==> config.mk <==
export PLATFORM = asap7
export DESIGN_NAME = matrix_mem_engine_flat
export DESIGN_NICKNAME = d
export VERILOG_FILES = /design/src/rtl/matrix_mem_engine_if.sv /design/src/rtl/matrix_mem_engine.sv /design/src/flat_wrapper.sv
export SDC_FILE = /design/constraint.sdc
export NUM_CORES = 1
export LEC_CHECK = 0
export BUFFER_PORTS_ARGS = -buffer_cell BUFx2_ASAP7_75t_R
export CAP_MARGIN = 20
export CORE_ASPECT_RATIO = 0.8
export CORE_MARGIN = 1
export CORE_UTILIZATION = 53
export CORNER = BC
export DETAILED_ROUTE_END_ITERATION = 6
export PLACE_DENSITY_LB_ADDON = 0.3
export SETUP_SLACK_MARGIN = 15.0
export SLEW_MARGIN = 20
export SYNTH_ARGS = -nofsm -noshare
export SYNTH_HDL_FRONTEND = slang
export SYNTH_SLANG_ARGS = --single-unit
==> constraint.sdc <==
# times in ps, capacitances in fF
create_clock -name clk -period 890 [get_ports clk]
set_input_delay 44.5 -clock clk [delete_from_list [all_inputs] [get_ports clk]]
set_output_delay 44.5 -clock clk [all_outputs]
set_load 5 [all_outputs]
==> src/rtl/matrix_mem_engine_if.sv <==
// matrix_mem_engine_if: command, status and single-port RAM signals of the matrix engine
interface matrix_mem_engine_if #(
    parameter int DATA_W = 16,
    parameter int ADDR_W = 8
);
    logic              start;
    logic [1:0]        op;
    logic [ADDR_W-1:0] base_a;
    logic [ADDR_W-1:0] base_b;
    logic [ADDR_W-1:0] base_c;
    logic [ADDR_W-1:0] mem_addr;
    logic [DATA_W-1:0] mem_wdata;
    logic              mem_we;
    logic [DATA_W-1:0] mem_rdata;
    logic              busy;
    logic              done;
    modport master (
        output start, op, base_a, base_b, base_c, mem_rdata,
        input  mem_addr, mem_wdata, mem_we, busy, done
    );
    modport slave (
        input  start, op, base_a, base_b, base_c, mem_rdata,
        output mem_addr, mem_wdata, mem_we, busy, done
    );
endinterface

==> src/rtl/matrix_mem_engine.sv <==
// matrix_mem_engine: element-wise add/sub/transpose/negate of DIM x DIM matrices held in RAM
module matrix_mem_engine #(
    parameter int DATA_W = 16,
    parameter int DIM    = 4,
    parameter int ADDR_W = 8,
    parameter int RD_LAT = 1
) (
    input logic                clk,
    input logic                rst,
    matrix_mem_engine_if.slave bus
);
    localparam int N  = DIM * DIM;
    localparam int KW = $clog2(N);
    localparam int CW = $clog2(DIM);
    localparam logic [1:0]    HOLD   = 2'(RD_LAT);
    localparam logic [KW-1:0] K_LAST = KW'(N - 1);
    localparam logic [CW-1:0] C_LAST = CW'(DIM - 1);
    typedef enum logic [2:0] {IDLE, RA, RB, WC, DONE} state_t;
    state_t            state_q;
    logic [1:0]        op_q, hold_q;
    logic [ADDR_W-1:0] base_a_q, base_b_q, base_c_q, mem_addr_q;
    logic [DATA_W-1:0] reg_a_q, reg_b_q, mem_wdata_q;
    logic [KW-1:0]     k_q, k_d;
    logic [CW-1:0]     row_q, col_q, row_d, col_d;
    logic              mem_we_q, busy_q, done_q;
    logic [ADDR_W-1:0] a_next_d, b_addr_d, c_addr_d;
    logic [DATA_W-1:0] res_d;
    function automatic logic [DATA_W-1:0] result(input logic [1:0] o, input logic [DATA_W-1:0] a, b);
        logic [DATA_W:0] ax, bx, s;
        ax = {a[DATA_W-1], a};
        bx = {b[DATA_W-1], b};
        s  = o == 2'b00 ? ax + bx : o == 2'b01 ? ax - bx : o == 2'b11 ? '0 - ax : ax;
        return s[DATA_W] != s[DATA_W-1] ? {s[DATA_W], {(DATA_W-1){~s[DATA_W]}}} : s[DATA_W-1:0];
    endfunction
    // The result is formed from the word arriving this cycle so it can be registered straight into WC.
    always_comb begin
        k_d      = k_q + 1'b1;
        col_d    = col_q == C_LAST ? '0 : col_q + 1'b1;
        row_d    = col_q == C_LAST ? row_q + 1'b1 : row_q;
        a_next_d = base_a_q + (op_q == 2'b10 ? ADDR_W'(col_d) * ADDR_W'(DIM) + ADDR_W'(row_d) : ADDR_W'(k_d));
        b_addr_d = base_b_q + ADDR_W'(k_q);
        c_addr_d = base_c_q + ADDR_W'(k_q);
        res_d    = result(op_q, state_q == RB ? reg_a_q : bus.mem_rdata, state_q == RB ? bus.mem_rdata : reg_b_q);
    end
    always_ff @(posedge clk) begin
        if (!rst) begin
            state_q     <= IDLE;
            op_q        <= '0;
            hold_q      <= '0;
            base_a_q    <= '0;
            base_b_q    <= '0;
            base_c_q    <= '0;
            k_q         <= '0;
            row_q       <= '0;
            col_q       <= '0;
            reg_a_q     <= '0;
            reg_b_q     <= '0;
            mem_addr_q  <= '0;
            mem_wdata_q <= '0;
            mem_we_q    <= 1'b0;
            busy_q      <= 1'b0;
            done_q      <= 1'b0;
        end else begin
            case (state_q)
                IDLE: if (bus.start) begin
                    op_q       <= bus.op;
                    base_a_q   <= bus.base_a;
                    base_b_q   <= bus.base_b;
                    base_c_q   <= bus.base_c;
                    k_q        <= '0;
                    row_q      <= '0;
                    col_q      <= '0;
                    hold_q     <= '0;
                    mem_addr_q <= bus.base_a;
                    busy_q     <= 1'b1;
                    state_q    <= RA;
                end
                RA: if (hold_q == HOLD) begin
                    hold_q  <= '0;
                    reg_a_q <= bus.mem_rdata;
                    if (op_q[1]) begin
                        state_q     <= WC;
                        mem_addr_q  <= c_addr_d;
                        mem_we_q    <= 1'b1;
                        mem_wdata_q <= res_d;
                    end else begin
                        state_q    <= RB;
                        mem_addr_q <= b_addr_d;
                    end
                end else hold_q <= hold_q + 1'b1;
                RB: if (hold_q == HOLD) begin
                    hold_q      <= '0;
                    reg_b_q     <= bus.mem_rdata;
                    state_q     <= WC;
                    mem_addr_q  <= c_addr_d;
                    mem_we_q    <= 1'b1;
                    mem_wdata_q <= res_d;
                end else hold_q <= hold_q + 1'b1;
                WC: begin
                    mem_we_q <= 1'b0;
                    if (k_q == K_LAST) begin
                        state_q <= DONE;
                        busy_q  <= 1'b0;
                        done_q  <= 1'b1;
                    end else begin
                        k_q        <= k_d;
                        row_q      <= row_d;
                        col_q      <= col_d;
                        mem_addr_q <= a_next_d;
                        state_q    <= RA;
                    end
                end
                DONE: begin
                    done_q  <= 1'b0;
                    state_q <= IDLE;
                end
                default: state_q <= IDLE;
            endcase
        end
    end
    assign bus.mem_addr  = mem_addr_q;
    assign bus.mem_wdata = mem_wdata_q;
    assign bus.mem_we    = mem_we_q;
    assign bus.busy      = busy_q;
    assign bus.done      = done_q;
endmodule

==> src/flat_wrapper.sv <==
// flat-port wrapper written by rule: the top's interface ports become plain ports
module matrix_mem_engine_flat 
#(
    parameter int DATA_W = 16,
    parameter int DIM    = 4,
    parameter int ADDR_W = 8,
    parameter int RD_LAT = 1
)
  (clk, rst, bus_start, bus_op, bus_base_a, bus_base_b, bus_base_c, bus_mem_rdata, bus_mem_addr, bus_mem_wdata, bus_mem_we, bus_busy, bus_done);
  matrix_mem_engine_if #(.DATA_W(DATA_W), .ADDR_W(ADDR_W)) bus_i ();
  input logic clk;
  input logic rst;
  input wire logic [$bits(bus_i.start)-1:0] bus_start;
  input wire logic [$bits(bus_i.op)-1:0] bus_op;
  input wire logic [$bits(bus_i.base_a)-1:0] bus_base_a;
  input wire logic [$bits(bus_i.base_b)-1:0] bus_base_b;
  input wire logic [$bits(bus_i.base_c)-1:0] bus_base_c;
  input wire logic [$bits(bus_i.mem_rdata)-1:0] bus_mem_rdata;
  output wire logic [$bits(bus_i.mem_addr)-1:0] bus_mem_addr;
  output wire logic [$bits(bus_i.mem_wdata)-1:0] bus_mem_wdata;
  output wire logic [$bits(bus_i.mem_we)-1:0] bus_mem_we;
  output wire logic [$bits(bus_i.busy)-1:0] bus_busy;
  output wire logic [$bits(bus_i.done)-1:0] bus_done;
  assign bus_i.start = bus_start;
  assign bus_i.op = bus_op;
  assign bus_i.base_a = bus_base_a;
  assign bus_i.base_b = bus_base_b;
  assign bus_i.base_c = bus_base_c;
  assign bus_i.mem_rdata = bus_mem_rdata;
  assign bus_mem_addr = bus_i.mem_addr;
  assign bus_mem_wdata = bus_i.mem_wdata;
  assign bus_mem_we = bus_i.mem_we;
  assign bus_busy = bus_i.busy;
  assign bus_done = bus_i.done;
  matrix_mem_engine #(.DATA_W(DATA_W), .DIM(DIM), .ADDR_W(ADDR_W), .RD_LAT(RD_LAT)) u_core (.clk(clk), .rst(rst), .bus(bus_i));
endmodule
Word-level counts from Yosys, hierarchy flattened
Index checks and enable logic that the tools add are counted.
- add/subtract/negate cells: 11
- multiply operators: 0
- div/mod/pow operators: 0
- $lt $le $gt $ge: 0
- eq/ne operators: 17
- shifts and indexed selects: 0
- mux-type cells: 44
- bitwise gates (word level): 1
- reductions and logical operators: 20
- operators by type and width (cell ; number):
    16-bit 2-to-1 mux ; 6
    17-bit 2-to-1 mux ; 3
    8-bit 2-to-1 mux ; 6
    16-bit one-hot mux with 2 select lines ; 1
    8-bit one-hot mux with 4 select lines ; 1
    16-bit by 16-bit adder with 17-bit output ; 1
    1-bit by 16-bit subtractor with 17-bit output (first input constant) ; 1
    16-bit by 16-bit subtractor with 17-bit output ; 1
    8-bit by 4-bit adder with 8-bit output ; 2
    2-bit 2-to-1 mux ; 6
    3-bit 2-to-1 mux ; 4
    2-bit one-hot mux with 2 select lines ; 3
    3-bit one-hot mux with 4 select lines ; 1
    2-bit AND reduction ; 5
    3-bit AND reduction ; 3
    8-bit adder ; 1
    4-bit 2-to-1 mux ; 2
    4-bit one-hot mux with 2 select lines ; 1
    4-bit AND reduction ; 2
    2-bit nonzero test ; 4
    1-bit 2-to-1 mux ; 7
    2-bit by 1-bit adder with 2-bit output (second input constant) ; 3
    2-bit equality test (second input constant) ; 3
    3-bit by 2-bit equality test with 1-bit output (second input constant) ; 2
    other kinds (18) ; 24
- register bits: 98
- bits in latches: 0
- bits in writable memories: 0
- memory bits (read-only): 0
- output and inout bits: 27
- word-level logic and storage cells: 109
- memories: 0

Logic depth before layout (Yosys ltp)
Gate-level depths: netlist of run 1.
- depth in word-level cells: 11
- depth in mapped cells: 22
- mapped depth without buffers: 20

Least setup slack after synthesis of run 1
OpenSTA, ideal clock, no wires.
- path kind: reg-to-reg
- start point: reg u_core.state_q[0]
- end point: reg u_core.mem_wdata_q[10] (netlist: u_core.bus.mem_wdata[10])
- setup time: 15.0 ps
- data arrival time: 459.8 ps
- data required time: 875.0 ps
- setup slack: 415.2 ps
- stages on the path, launching flop included: 22
- buffers on the path: 3
- clock period less this slack: 474.8 ps
- cells stage by stage: DFFHQNx1 INVx2 BUFx6f BUFx2 OR4x1 NAND2x1 OA211x2 AOI211x1 OAI21x1 AOI22x1 AO21x1 AO21x1 OA211x2 FAx1 NAND2x1 AO33x2 AO21x1 NOR3x1 BUFx6f OR3x1 OA211x2 OA21x2
- longest elaborated chain between the ends: 11
- elaborated cells between the ends (all ways): 22
- classes of those cells: add/sub (3); eq/ne (6); mux (10); bitwise (1); reduce/logical (2)
- RTL lines (what ; line ; source):
    start: declaration ; matrix_mem_engine.sv:19 ; state_t state_q;
    start signal: assignment ; matrix_mem_engine.sv:47 ; state_q <= IDLE;
    start signal: assignment ; matrix_mem_engine.sv:76 ; state_q <= RA;
    start signal: assignment ; matrix_mem_engine.sv:82 ; state_q <= WC;
    3-bit by 2-bit equality test with 1-bit output ; matrix_mem_engine.sv:43, matrix_mem_engine.sv:64 ;
    16-bit 2-to-1 mux ; matrix_mem_engine.sv:43 ; res_d = result(op_q, state_q == RB ? reg_a_q : bus.mem_rdata, state_q == RB ? bus.mem_rdata : reg_b_q);
    1-bit by 16-bit subtractor with 17-bit output ; matrix_mem_engine.sv:32 ; s = o == 2'b00 ? ax + bx : o == 2'b01 ? ax - bx : o == 2'b11 ? '0 - ax : ax;
    17-bit 2-to-1 mux (3 in series) ; matrix_mem_engine.sv:32 ;
    1-bit inequality test or 1-bit inverter (tied branches) ; matrix_mem_engine.sv:33 ; return s[DATA_W] != s[DATA_W-1] ? {s[DATA_W], {(DATA_W-1){~s[DATA_W]}}} : s[DATA_W-1:0];
    16-bit 2-to-1 mux ; matrix_mem_engine.sv:33 ;
    16-bit 2-to-1 mux ; matrix_mem_engine.sv:81 ; if (op_q[1]) begin
    16-bit 2-to-1 mux ; matrix_mem_engine.sv:78 ; RA: if (hold_q == HOLD) begin
    16-bit one-hot mux with 2 select lines ; matrix_mem_engine.sv:64 ; case (state_q)
    end signal: assignment ; matrix_mem_engine.sv:85 ; mem_wdata_q <= res_d;
    end signal: assignment ; matrix_mem_engine.sv:97 ; mem_wdata_q <= res_d;
    end: declaration ; matrix_mem_engine.sv:22 ; logic [DATA_W-1:0] reg_a_q, reg_b_q, mem_wdata_q;
Several ways; a longest one is shown, not always the timed one. The select of a mux whose other input is x is not followed.
A chain may end at the register's enable or synchronous reset.

Worst setup path after layout of run 1
- start point: reg u_core.state_q[0]
- end point: reg u_core.mem_wdata_q[12] (netlist: u_core.bus.mem_wdata[12])
The elaborated chain is that of the path after synthesis.

==> reports/qor.csv, run 1 <==
metric;value;unit
gr-total-overflow;0;
synth.avg_cell_area;0.121;um2
gp_routability_congestion;0.612;
ys_seq_elements;98;
timing.critical_path.fanout_max;40;
post_cts.resized_instances;0;
synthArstFlopShare;0;
drt_iter0_markers;321;
worst_skew_pair.late_latency;54;ps
setup-tns-final;0;ps
vias_in_the_first_global_route;8860;
synthesis.area;130;um2
cts_hold_buffers;0;
final_net_count;1136;
max_slew_margin;0.446;
remaining_antenna_violation_count_after_routing;0;
start_util;0.541;
timing_worst_slew_pin_value;177;ps
achievable-frequency;1460;MHz
clock_tree_from_tritoncts;built;
syn_nets;1133;
total_leakage_power;0.0888;uW
report.power.total;623;uW
full_die_area;312;um2
drt_pre_antenna_iters;4;
cts.sinks;98;
synthesis.yosys.warnings;1;
area_delta_synth_final;3.31;%
synth.yosys.seq_area_share;0.220;
setup-violations-final;0;
run_status;finished, final reports clean;
die_w;19.5;um
fin_area;134;um2
critPathCaptureType;flip-flop;
core_region_area;240;um2
fin_crit;684;ps
placement_cell_area;132;um2
syn_inst_count;1075;
placementRows;51;
worst_setup_hold_path_clk_slew;27;ps
grt_start_max_net_pins;53;
dp_worst_setup_slack;216;ps
die_height;16.0;um
port_buffers;71;
drv_slew;0;
cts-htree-levels;3;
drive_gt1_frac;0.385;
clock_root_buffer;BUFx4_ASAP7_75t_R;
detail_route.drc_violations;0;
hold_path.class;primary input to flip-flop;
worstSetupStartpointType;flip-flop;
crit_type;flip-flop to flip-flop;
dpl.cell_count;1169;
n_fill_cell;1333;
groute.usage.overall;0.117;
diodes;0;
critical-path-top-cell-by-count;AO21x1_ASAP7_75t_R;
critical_path.max_stage_delay;87;ps
grt_setup_unrepaired;false;
crit_chain;BUFx3, INVx2, OR3x1, AOI221x1, OR2x2, OR3x1, OAI21x1, AOI22x1, AO21x1, AO21x1, OA211x2, FAx1, NAND2x1, AO33x2, AO21x1, NOR3x1, AND2x2, AO221x1, AO21x1, AO32x1;
cts_max_path_buffers;2;
sum_of_net_half_perimeters_after_detailed_placement;2.30;mm
synth.distinct_cells;47;
critPathArrivalTime;737;ps
synth-main-ff-cell;DFFHQNx1_ASAP7_75t_R;
worst-endpoint-required;943;ps
final.period_utilization;0.769;
layoutNonFillerInstCount;1185;
finalClockSkew;4.71;ps
drv.max_cap_violation_count;0;
totalWireLength;3.10;mm
post_cts.repair.setup_buffers;0;
final_hold_viol_count;0;
routed-via-count;10500;
final.setup.worst_slack;206;ps
cellPowerDensity;4630;mW/mm2
wl_per_cell;2.61;um
post_drt_via_cell_ratio;8.88;
grt_first_pass_wirelength;4.78;mm
cpMaxStageDelayCell;OR3x1_ASAP7_75t_R;
cts-buffers-inserted;9;
ir_drop;1.56;mV
num_io_pins;72;
## synth_stat cells, types with 14 or more instances
cell type,number,area share
AND3x1_ASAP7_75t_R,39,0.026
OR3x1_ASAP7_75t_R,36,0.024
OR2x2_ASAP7_75t_R,20,0.013
AO31x2_ASAP7_75t_R,16,0.029
INVx1_ASAP7_75t_R,96,0.032
OR4x1_ASAP7_75t_R,14,0.011
AO21x1_ASAP7_75t_R,102,0.069
NOR2x1_ASAP7_75t_R,31,0.021
NAND2x1_ASAP7_75t_R,92,0.062
XNOR2x2_ASAP7_75t_R,35,0.043
MAJx2_ASAP7_75t_R,15,0.015
OA211x2_ASAP7_75t_R,84,0.075
BUFx2_ASAP7_75t_R,70,0.039
OAI21x1_ASAP7_75t_R,21,0.019
OA21x2_ASAP7_75t_R,55,0.043
AND2x2_ASAP7_75t_R,52,0.035
DFFHQNx1_ASAP7_75t_R,98,0.22
AO221x1_ASAP7_75t_R,19,0.021
AND4x1_ASAP7_75t_R,23,0.018
AOI21x1_ASAP7_75t_R,20,0.018
OA31x2_ASAP7_75t_R,15,0.025
## state kept, by name, summed over array words and instances, names as in the netlist, 3 cells and up
| signal | count |
|---|---|
| u_core.bus.mem_wdata | 16 |
| u_core.reg_a_q | 16 |
| u_core.reg_b_q | 16 |
| u_core.base_a_q | 8 |
| u_core.base_b_q | 8 |
| u_core.base_c_q | 8 |
| u_core.bus.mem_addr | 8 |
| u_core.k_q | 4 |
| u_core.state_q | 3 |
## worst paths after layout
path                                        start                       end  slack, ps  depth (start not counted)
worst max-delay path            u_core.state_q[0]  u_core.bus.mem_wdata[12]        206                         20
worst min-delay path                bus_base_b[3]        u_core.base_b_q[3]          9                          2
worst max register to register  u_core.state_q[0]  u_core.bus.mem_wdata[12]        206                         20
worst min register to register   u_core.hold_q[1]          u_core.hold_q[1]         38                          1
## through the flow
step,hold WS (ps),util
after global placement,36.0,0.548
after CTS,6.67,0.559
after detailed placement,36.4,0.550
final,9.23,0.559
after floorplan,35.3,-
after global routing,5.94,0.559
## layout make-up
class,instances,area (um2),area share
repair buffers,79,6.08,0.0453
clock buffers,10,1.15,0.00857
inverters,99,4.43,0.0330
well taps,102,2.97,0.0221
clock inverters,6,1.21,0.00901
multi-input cells,791,89.9,0.669
flip-flops and latches,98,28.6,0.213
## per-layer routing
| metal | track usage | wire length, um |
|---|---|---|
| M7 | 0 | 0 |
| M6 | 0 | 0 |
| M5 | 0.0208 | 59 |
| M4 | 0.0283 | 402 |
| M3 | 0.205 | 1360 |
| M2 | 0.318 | 1280 |
## worst max-delay path: cells and delay by family (launching register included)
| kind | cells | cell delay, ps |
|---|---|---|
| adders and majority gates | 1 | 34 |
| DFF | 1 | 38 |
| buffers and inverters | 2 | 105 |
| and+or+nand+nor | 6 | 222 |
| AOI/OAI and AO/OA | 11 | 261 |
## logic make-up (layout without fill, tap and decap cells)
| logic type | Yosys count | count (layout) | synth area share |
|---|---|---|---|
| AOI/OAI and AO/OA | 382 | 382 | 0.360 |
| and+or+nand+nor | 333 | 333 | 0.236 |
| buffers and inverters | 186 | 194 | 0.0888 |
| adders and majority gates | 28 | 28 | 0.0355 |
| xor gates and xnor gates | 48 | 48 | 0.0592 |
| DFF | 98 | 98 | 0.220 |
## report_power, final
part | internal, uW | total [uW] | switching [uW]
clock network | 39.9 | 113 | 73.0
logic | 139 | 300 | 161
registers | 192 | 210 | 18.4
## placed cells by master, fill, tap and decap left out, types with 15 or more instances in the layout
| cell | synthesis | final |
|---|---|---|
| XNOR2x2_ASAP7_75t_R | 35 | 35 |
| AND4x1_ASAP7_75t_R | 23 | 23 |
| OR2x2_ASAP7_75t_R | 20 | 20 |
| OA211x2_ASAP7_75t_R | 84 | 84 |
| NOR2x1_ASAP7_75t_R | 31 | 31 |
| AND3x1_ASAP7_75t_R | 39 | 39 |
| AO221x1_ASAP7_75t_R | 19 | 19 |
| OR3x1_ASAP7_75t_R | 36 | 36 |
| AO31x2_ASAP7_75t_R | 16 | 16 |
| DFFHQNx1_ASAP7_75t_R | 98 | 98 |
| AOI21x1_ASAP7_75t_R | 20 | 20 |
| NAND2x1_ASAP7_75t_R | 92 | 92 |
| OAI21x1_ASAP7_75t_R | 21 | 21 |
| AND2x2_ASAP7_75t_R | 52 | 52 |
| INVx1_ASAP7_75t_R | 96 | 96 |
| OA21x2_ASAP7_75t_R | 55 | 55 |
| BUFx2_ASAP7_75t_R | 70 | 71 |
| MAJx2_ASAP7_75t_R | 15 | 15 |
| OA31x2_ASAP7_75t_R | 15 | 15 |
| AO21x1_ASAP7_75t_R | 102 | 102 |
(Power assumes the default switching activity.)
==> inputs of run 2 (changes only) <==
==> constraint.sdc (replaced) <==
# times in ps, capacitances in fF
create_clock -name clk -period 650 [get_ports clk]
set_input_delay 32.5 -clock clk [delete_from_list [all_inputs] [get_ports clk]]
set_output_delay 32.5 -clock clk [all_outputs]
set_load 5 [all_outputs]
==> reports/qor.csv, run 2 (synthesis results as in run 1) <==
metric;value;unit;change
fin_crit;562;ps;-122 ps
critical_path.max_stage_delay;53;ps;-34 ps
min_delay_worst_endpoint;u_core.reg_a_q[15];;
drt_pre_antenna_iters;4;;unchanged
drv_slew;0;;unchanged
gr-total-overflow;0;;unchanged
finalClockSkew;4.90;ps;+0.186 ps
post_cts.resized_instances;0;;unchanged
gp_routability_congestion;0.614;;+0.23%
full_die_area;312;um2;unchanged
wl_m3;1.38;mm;+1.4%
wl_per_cell;2.51;um;-4.0%
cp-startpoint;u_core.state_q[2];;
start_util;0.541;;unchanged
port_buffers;71;;unchanged
ir_drop;1.92;mV;+23%
groute.usage.overall;0.116;;-0.000602
final_util;0.569;;+0.00959
totalWireLength;3.05;mm;-1.4%
m2_length;1.23;mm;-3.7%
cellPowerDensity;6270;mW/mm2;+35%
final.period_utilization;0.864;;+0.0955
launching_point_of_the_worst_reg2reg_path;u_core.state_q[2];;
clock_root_buffer;BUFx4_ASAP7_75t_R;;
detail_route.drc_violations;0;;unchanged
timing_worst_slew_pin_value;167;ps;-9.88 ps
critPathCaptureType;flip-flop;;
grt_setup_unrepaired;false;;
sum_of_net_half_perimeters_after_detailed_placement;2.30;mm;+0.10%
setup-tns-final;0;ps;unchanged
cts.sinks;98;;unchanged
worst_skew_pair.late_latency;53;ps;about the same
cts_max_path_buffers;2;;unchanged
fin_area;137;um2;+1.7%
num_io_pins;72;;unchanged
remaining_antenna_violation_count_after_routing;0;;unchanged
setup-violations-final;0;;unchanged
diodes;0;;unchanged
ff2ff_setup_slack;88;ps;-118 ps
max_slew_margin;0.477;;+0.0309
timing.reg2reg.worst_path_depth;20;;unchanged
core_region_area;240;um2;unchanged
drv.max_cap_violation_count;0;;unchanged
n_fill_cell;1239;;-7.1%
drive_gt1_frac;0.403;;+0.0176
worst_hold_path.num_cells;2;;unchanged
register_area;28.6;um2;unchanged
critical_path.reg2reg.endpoint;u_core.bus.mem_wdata[12];;
cpMaxStageDelayCell;DFFHQNx1_ASAP7_75t_R;;
fin_worst_hold_slack;4.34;ps;-4.89 ps
post_drt_via_cell_ratio;8.62;;-3.0%
vias_in_the_first_global_route;9133;;+3.1%
placementRows;51;;unchanged
clock_tree_from_tritoncts;built;;
layout_commonest_cell;AO21x1_ASAP7_75t_R;;
grt_start_max_net_pins;58;;+9.4%
final_net_count;1168;;+2.8%
worst-endpoint-required;703;ps;-240 ps
timing.critical_path.fanout_max;30;;-25%
die_height;16.0;um;unchanged
most-common-layout-cells;102 x AO21x1_ASAP7_75t_R, 98 x BUFx2_ASAP7_75t_R, 98 x DFFHQNx1_ASAP7_75t_R, 96 x INVx1_ASAP7_75t_R, 92 x NAND2x1_ASAP7_75t_R;;
drt_iter0_markers;354;;+10%
achievable-frequency;1780;MHz;+22%
cts-htree-levels;3;;unchanged
worst_setup_hold_path_clk_slew;24;ps;-3 ps
cts-buffers-inserted;9;;unchanged
final_hold_viol_count;0;;unchanged
route.m4.wl;373;um;-7.2%
total_leakage_power;0.0904;uW;+1.8%
critical_path.n_buffers_inverters;2;;unchanged
critical-path-top-cell-by-count;AO21x1_ASAP7_75t_R;;
run_status;finished, final reports clean;;
hold_path.class;primary input to flip-flop;;
crit_chain;BUFx3, AND3x1, BUFx6f, OAI21x1, XNOR2x2, AND4x1, AND2x2, AOI22x1, AO21x1, AO21x1, OA211x2, FAx1, NAND2x1, AO33x2, AO21x1, NOR3x1, AND2x2, AO221x1, AO21x1, AO32x1;;
multi_input_comb_area;89.9;um2;unchanged
area_delta_synth_final;5.08;%;
grt_first_pass_wirelength;4.74;mm;-0.80%
placement_cell_area;132;um2;+0.22%
crit_family;compound AO/OA/AOI/OAI gates;;
worstSetupStartpointType;flip-flop;;
critPathArrivalTime;614;ps;-123 ps
die_w;19.5;um;unchanged
routed-via-count;10500;;-0.35%
worst_hold_startpoint;bus_mem_rdata[15];;
crit_type;flip-flop to flip-flop;;
## run 2: cell types whose count changed in the layout (fill, tap and decap cells not counted), sizes merged
cell	previous run	this run
BUF	89	121
## run 2: layer usage
layer,vias to the layer above,share of wire,GRT usage
M1,3929,-,-
M2,5719,0.40,0.306
M3,774,0.45,0.211
M4,64,0.12,0.0318
M5,2,0.022,0.0202
M6,0,0.0016,0
M7,-,0,0
## run 2: power by group
| part | internal (uW) | switching [uW] | leakage [uW] | total [uW] |
|---|---|---|---|---|
| logic | 194 | 223 | 0.0728 | 417 |
| clock network | 62.0 | 92.7 | 0.00166 | 155 |
| registers | 263 | 22.7 | 0.0160 | 285 |
| total | 518 | 339 | 0.0904 | 857 |
## run 2: worst reg2reg max path, delay by kind of cell, from the launching register on
family / cells / stage delay [ps]
xor gates and xnor gates: 1 / 28
DFF: 1 / 53
and+or+nand+nor: 6 / 180
AOI/OAI and AO/OA: 10 / 204
buffers and inverters: 2 / 63
adders and majority gates: 1 / 34
## run 2: timing repair
item	CTS	global route
hold buffers	26	1
hold endpoints to repair	26	2
setup buffers	0	0
## run 2: how the worst max path moves through the flow
stage	slack (ps)	to	cells after the start
2_1_floorplan	175	u_core.bus.mem_wdata[10]	21
3_3_place_gp	94	u_core.bus.mem_wdata[12]	20
3_5_place_dp	90	u_core.bus.mem_wdata[12]	20
4_1_cts	93	u_core.bus.mem_wdata[12]	20
5_1_grt	72	u_core.bus.mem_wdata[12]	20
6_report	88	u_core.bus.mem_wdata[12]	20
## run 2: final cells by class
| cell class | instances | area share |
|---|---|---|
| Multi-Input combinational cell | 791 | 0.658 |
| Clock buffer | 10 | 0.00992 |
| Tap cell | 102 | 0.0218 |
| Timing Repair Buffer | 111 | 0.0610 |
| Sequential cell | 98 | 0.209 |
| Inverter | 99 | 0.0324 |
| Clock inverter | 6 | 0.00768 |
## run 2: through the flow
step | cells | setup slack [ps] | total power (uW)
2_1_floorplan | 1075 | 175 | 663
3_3_place_gp | 1174 | 93.7 | 702
3_5_place_dp | 1174 | 89.7 | 704
4_1_cts | 1216 | 93.3 | 856
5_1_grt | 1217 | 71.8 | 882
6_report | 1217 | 88.1 | 857
==> inputs of run 3 (changes only) <==
--- a/config.mk
+++ b/config.mk
@@ -9,7 +9,7 @@
 export CAP_MARGIN = 20
 export CORE_ASPECT_RATIO = 0.8
 export CORE_MARGIN = 1
-export CORE_UTILIZATION = 53
+export CORE_UTILIZATION = 25
 export CORNER = BC
 export DETAILED_ROUTE_END_ITERATION = 6
 export PLACE_DENSITY_LB_ADDON = 0.3
==> reports/qor.csv, run 3 (synthesis results as in run 1) <==
metric;value;unit;change
setup-violations-final;0;;unchanged
fin_crit;569;ps;+6.68 ps
cp-startpoint;u_core.state_q[2];;
sum_of_net_half_perimeters_after_detailed_placement;2.62;mm;+14%
total_leakage_power;0.0903;uW;about the same
drt_pre_antenna_iters;4;;unchanged
use_m4;0.0188;;-0.0130
crit_type;flip-flop to flip-flop;;
cellPowerDensity;6590;mW/mm2;+5.0%
clock_root_buffer;BUFx8_ASAP7_75t_R;;
vias_in_the_first_global_route;8960;;-1.9%
final.period_utilization;0.875;;+0.0103
final_hold_viol_count;0;;unchanged
max_slew_margin;0.513;;+0.0363
m3_usage;0.112;;-0.0982
gr_peak_layer;M2;;
setup-tns-final;0;ps;unchanged
placementRows;75;;+47%
wl_per_cell;2.68;um;+6.9%
clock_tree_from_tritoncts;built;;
drive_gt1_frac;0.388;;-0.0143
cts-buffers-inserted;9;;unchanged
wl_m3;1.45;mm;+5.2%
most-common-layout-cells;102 x AO21x1_ASAP7_75t_R, 98 x DFFHQNx1_ASAP7_75t_R, 96 x INVx1_ASAP7_75t_R, 92 x NAND2x1_ASAP7_75t_R, 84 x OA211x2_ASAP7_75t_R;;
post_cts.resized_instances;0;;unchanged
achievable-frequency;1760;MHz;-1.2%
diodes;0;;unchanged
critPathCaptureType;flip-flop;;
grt_setup_unrepaired;false;;
grt_start_max_net_pins;58;;unchanged
final_net_count;1142;;-2.2%
core_region_area;515;um2;+110%
drv.max_cap_violation_count;0;;unchanged
remaining_antenna_violation_count_after_routing;0;;unchanged
gp_routability_congestion;0.588;;-4.2%
grt_first_pass_wirelength;5.13;mm;+8.2%
finalClockSkew;4.24;ps;-0.653 ps
area_delta_synth_final;6.15;%;
critical_path.max_stage_delay;61;ps;+8 ps
timing.critical_path.fanout_max;37;;+23%
worst-endpoint-required;692;ps;-10 ps
crit_family;compound AO/OA/AOI/OAI gates;;
crit_chain;INVx5, OR3x1, AOI221x1, OR2x2, OR3x1, OAI21x1, AOI22x1, AO21x1, AO21x1, OA211x2, FAx1, NAND2x1, AO33x2, AO21x1, NOR3x1, AND2x2, AO221x1, AO21x1, AO32x1;;
n_fill_cell;2386;;+93%
worst_setup_hold_path_clk_slew;17;ps;-8 ps
route.m4.wl;267;um;-28%
post_drt_via_cell_ratio;8.11;;-5.9%
drt_iter0_markers;287;;-19%
final_util;0.268;;-0.301
groute.usage.overall;0.0657;;-0.0507
post_cts.repair.setup_buffers;0;;unchanged
worst_skew_pair.late_latency;46;ps;-7 ps
cts_hold_buffers;0;;-100%
run_status;finished, final reports clean;;
gr-total-overflow;0;;unchanged
num_io_pins;72;;unchanged
worst_hold_startpoint;bus_base_c[7];;
m2_length;1.58;mm;+28%
start_util;0.253;;-0.289
critPathArrivalTime;611;ps;-3 ps
totalWireLength;3.43;mm;+12%
globalRoutem2Util;0.172;;-0.134
layout_commonest_cell;AO21x1_ASAP7_75t_R;;
full_die_area;616;um2;+97%
drv_slew;0;;unchanged
detail_route.drc_violations;0;;unchanged
cts-htree-levels;3;;unchanged
timing_worst_slew_pin_value;156;ps;-11.6 ps
critical_path.n_buffers_inverters;1;;-1
routed-via-count;10400;;-1.3%
hold_path.class;primary input to flip-flop;;
die_height;22.4;um;+40%
die_w;27.5;um;+41%
cts.sinks;98;;unchanged
ir_drop;2.01;mV;+4.6%
launching_point_of_the_worst_reg2reg_path;u_core.state_q[2];;
cpMaxStageDelayCell;OR3x1_ASAP7_75t_R;;
cts_max_path_buffers;2;;unchanged
port_buffers;71;;unchanged
worstSetupStartpointType;flip-flop;;
critical-path-top-cell-by-count;AO21x1_ASAP7_75t_R;;
-- run 3: cell types whose count changed in the layout (fill, tap and decap cells not counted) --
cell,previous run,this run
BUFx12_ASAP7_75t_R,0,3
BUFx4_ASAP7_75t_R,9,0
BUFx2_ASAP7_75t_R,98,71
BUFx8_ASAP7_75t_R,0,9
INVx8_ASAP7_75t_R,1,0
CKINVDCx5p33_ASAP7_75t_R,2,1
BUFx3_ASAP7_75t_R,12,13
INVx6_ASAP7_75t_R,1,0
-- run 3: path summary, 6_finish.rpt --
path | endpoint | slack, ps | cells after the start
worst min-delay path | u_core.base_c_q[7] | 6 | 2
worst max register to register | u_core.bus.mem_wdata[12] | 81 | 19
worst max-delay path | u_core.bus.mem_wdata[12] | 81 | 19
worst min register to register | u_core.hold_q[1] | 37 | 1
-- run 3: worst reg2reg max path, delay by kind of cell, from the launching register on --
family	cells	stage delay, ps
AND/OR/NAND/NOR	6	199
adder cells (fa/ha/maj)	1	36
flip-flops	1	50
AO/OA/AOI/OAI	11	253
buffers and inverters	1	29
-- run 3: area by class of cell --
| type | instances | area (um2) | share of cell area |
|---|---|---|---|
| clock buffer | 13 | 2.71 | 0.0196 |
| clock inverter | 3 | 0.467 | 0.00338 |
| inverter | 99 | 4.43 | 0.0321 |
| multi-input combinational | 791 | 89.9 | 0.651 |
| sequential | 98 | 28.6 | 0.207 |
| tap | 188 | 5.48 | 0.0397 |
| timing repair buffer | 85 | 6.46 | 0.0468 |
-- run 3: per-stage QoR --
| stage | cells | setup slack [ps] | instance area, um2 | total power (uW) | hold WS, ps |
|---|---|---|---|---|---|
| after global routing | 1277 | 64.6 | 138 | 938 | 2.18 |
| after detailed placement | 1261 | 79.1 | 135 | 710 | 36.6 |
| after global placement | 1261 | 86.3 | 135 | 710 | 36.6 |
| final | 1277 | 81.4 | 138 | 909 | 5.99 |
| after floorplan | 1075 | 175 | 130 | 663 | 35.3 |
| after CTS | 1277 | 84.0 | 138 | 912 | 3.66 |
-- run 3: per-layer routing --
metal,vias to the layer above,share of wire
M6,0,0
M5,0,0.039
M7,-,0
M1,3877,-
M3,540,0.42
M4,79,0.078
M2,5855,0.46
-- run 3: where the power goes --
part           internal [uW]  total [uW]  switching (uW)
clock                    117         206            89.1
combinational            191         416             225
sequential               264         287            23.1
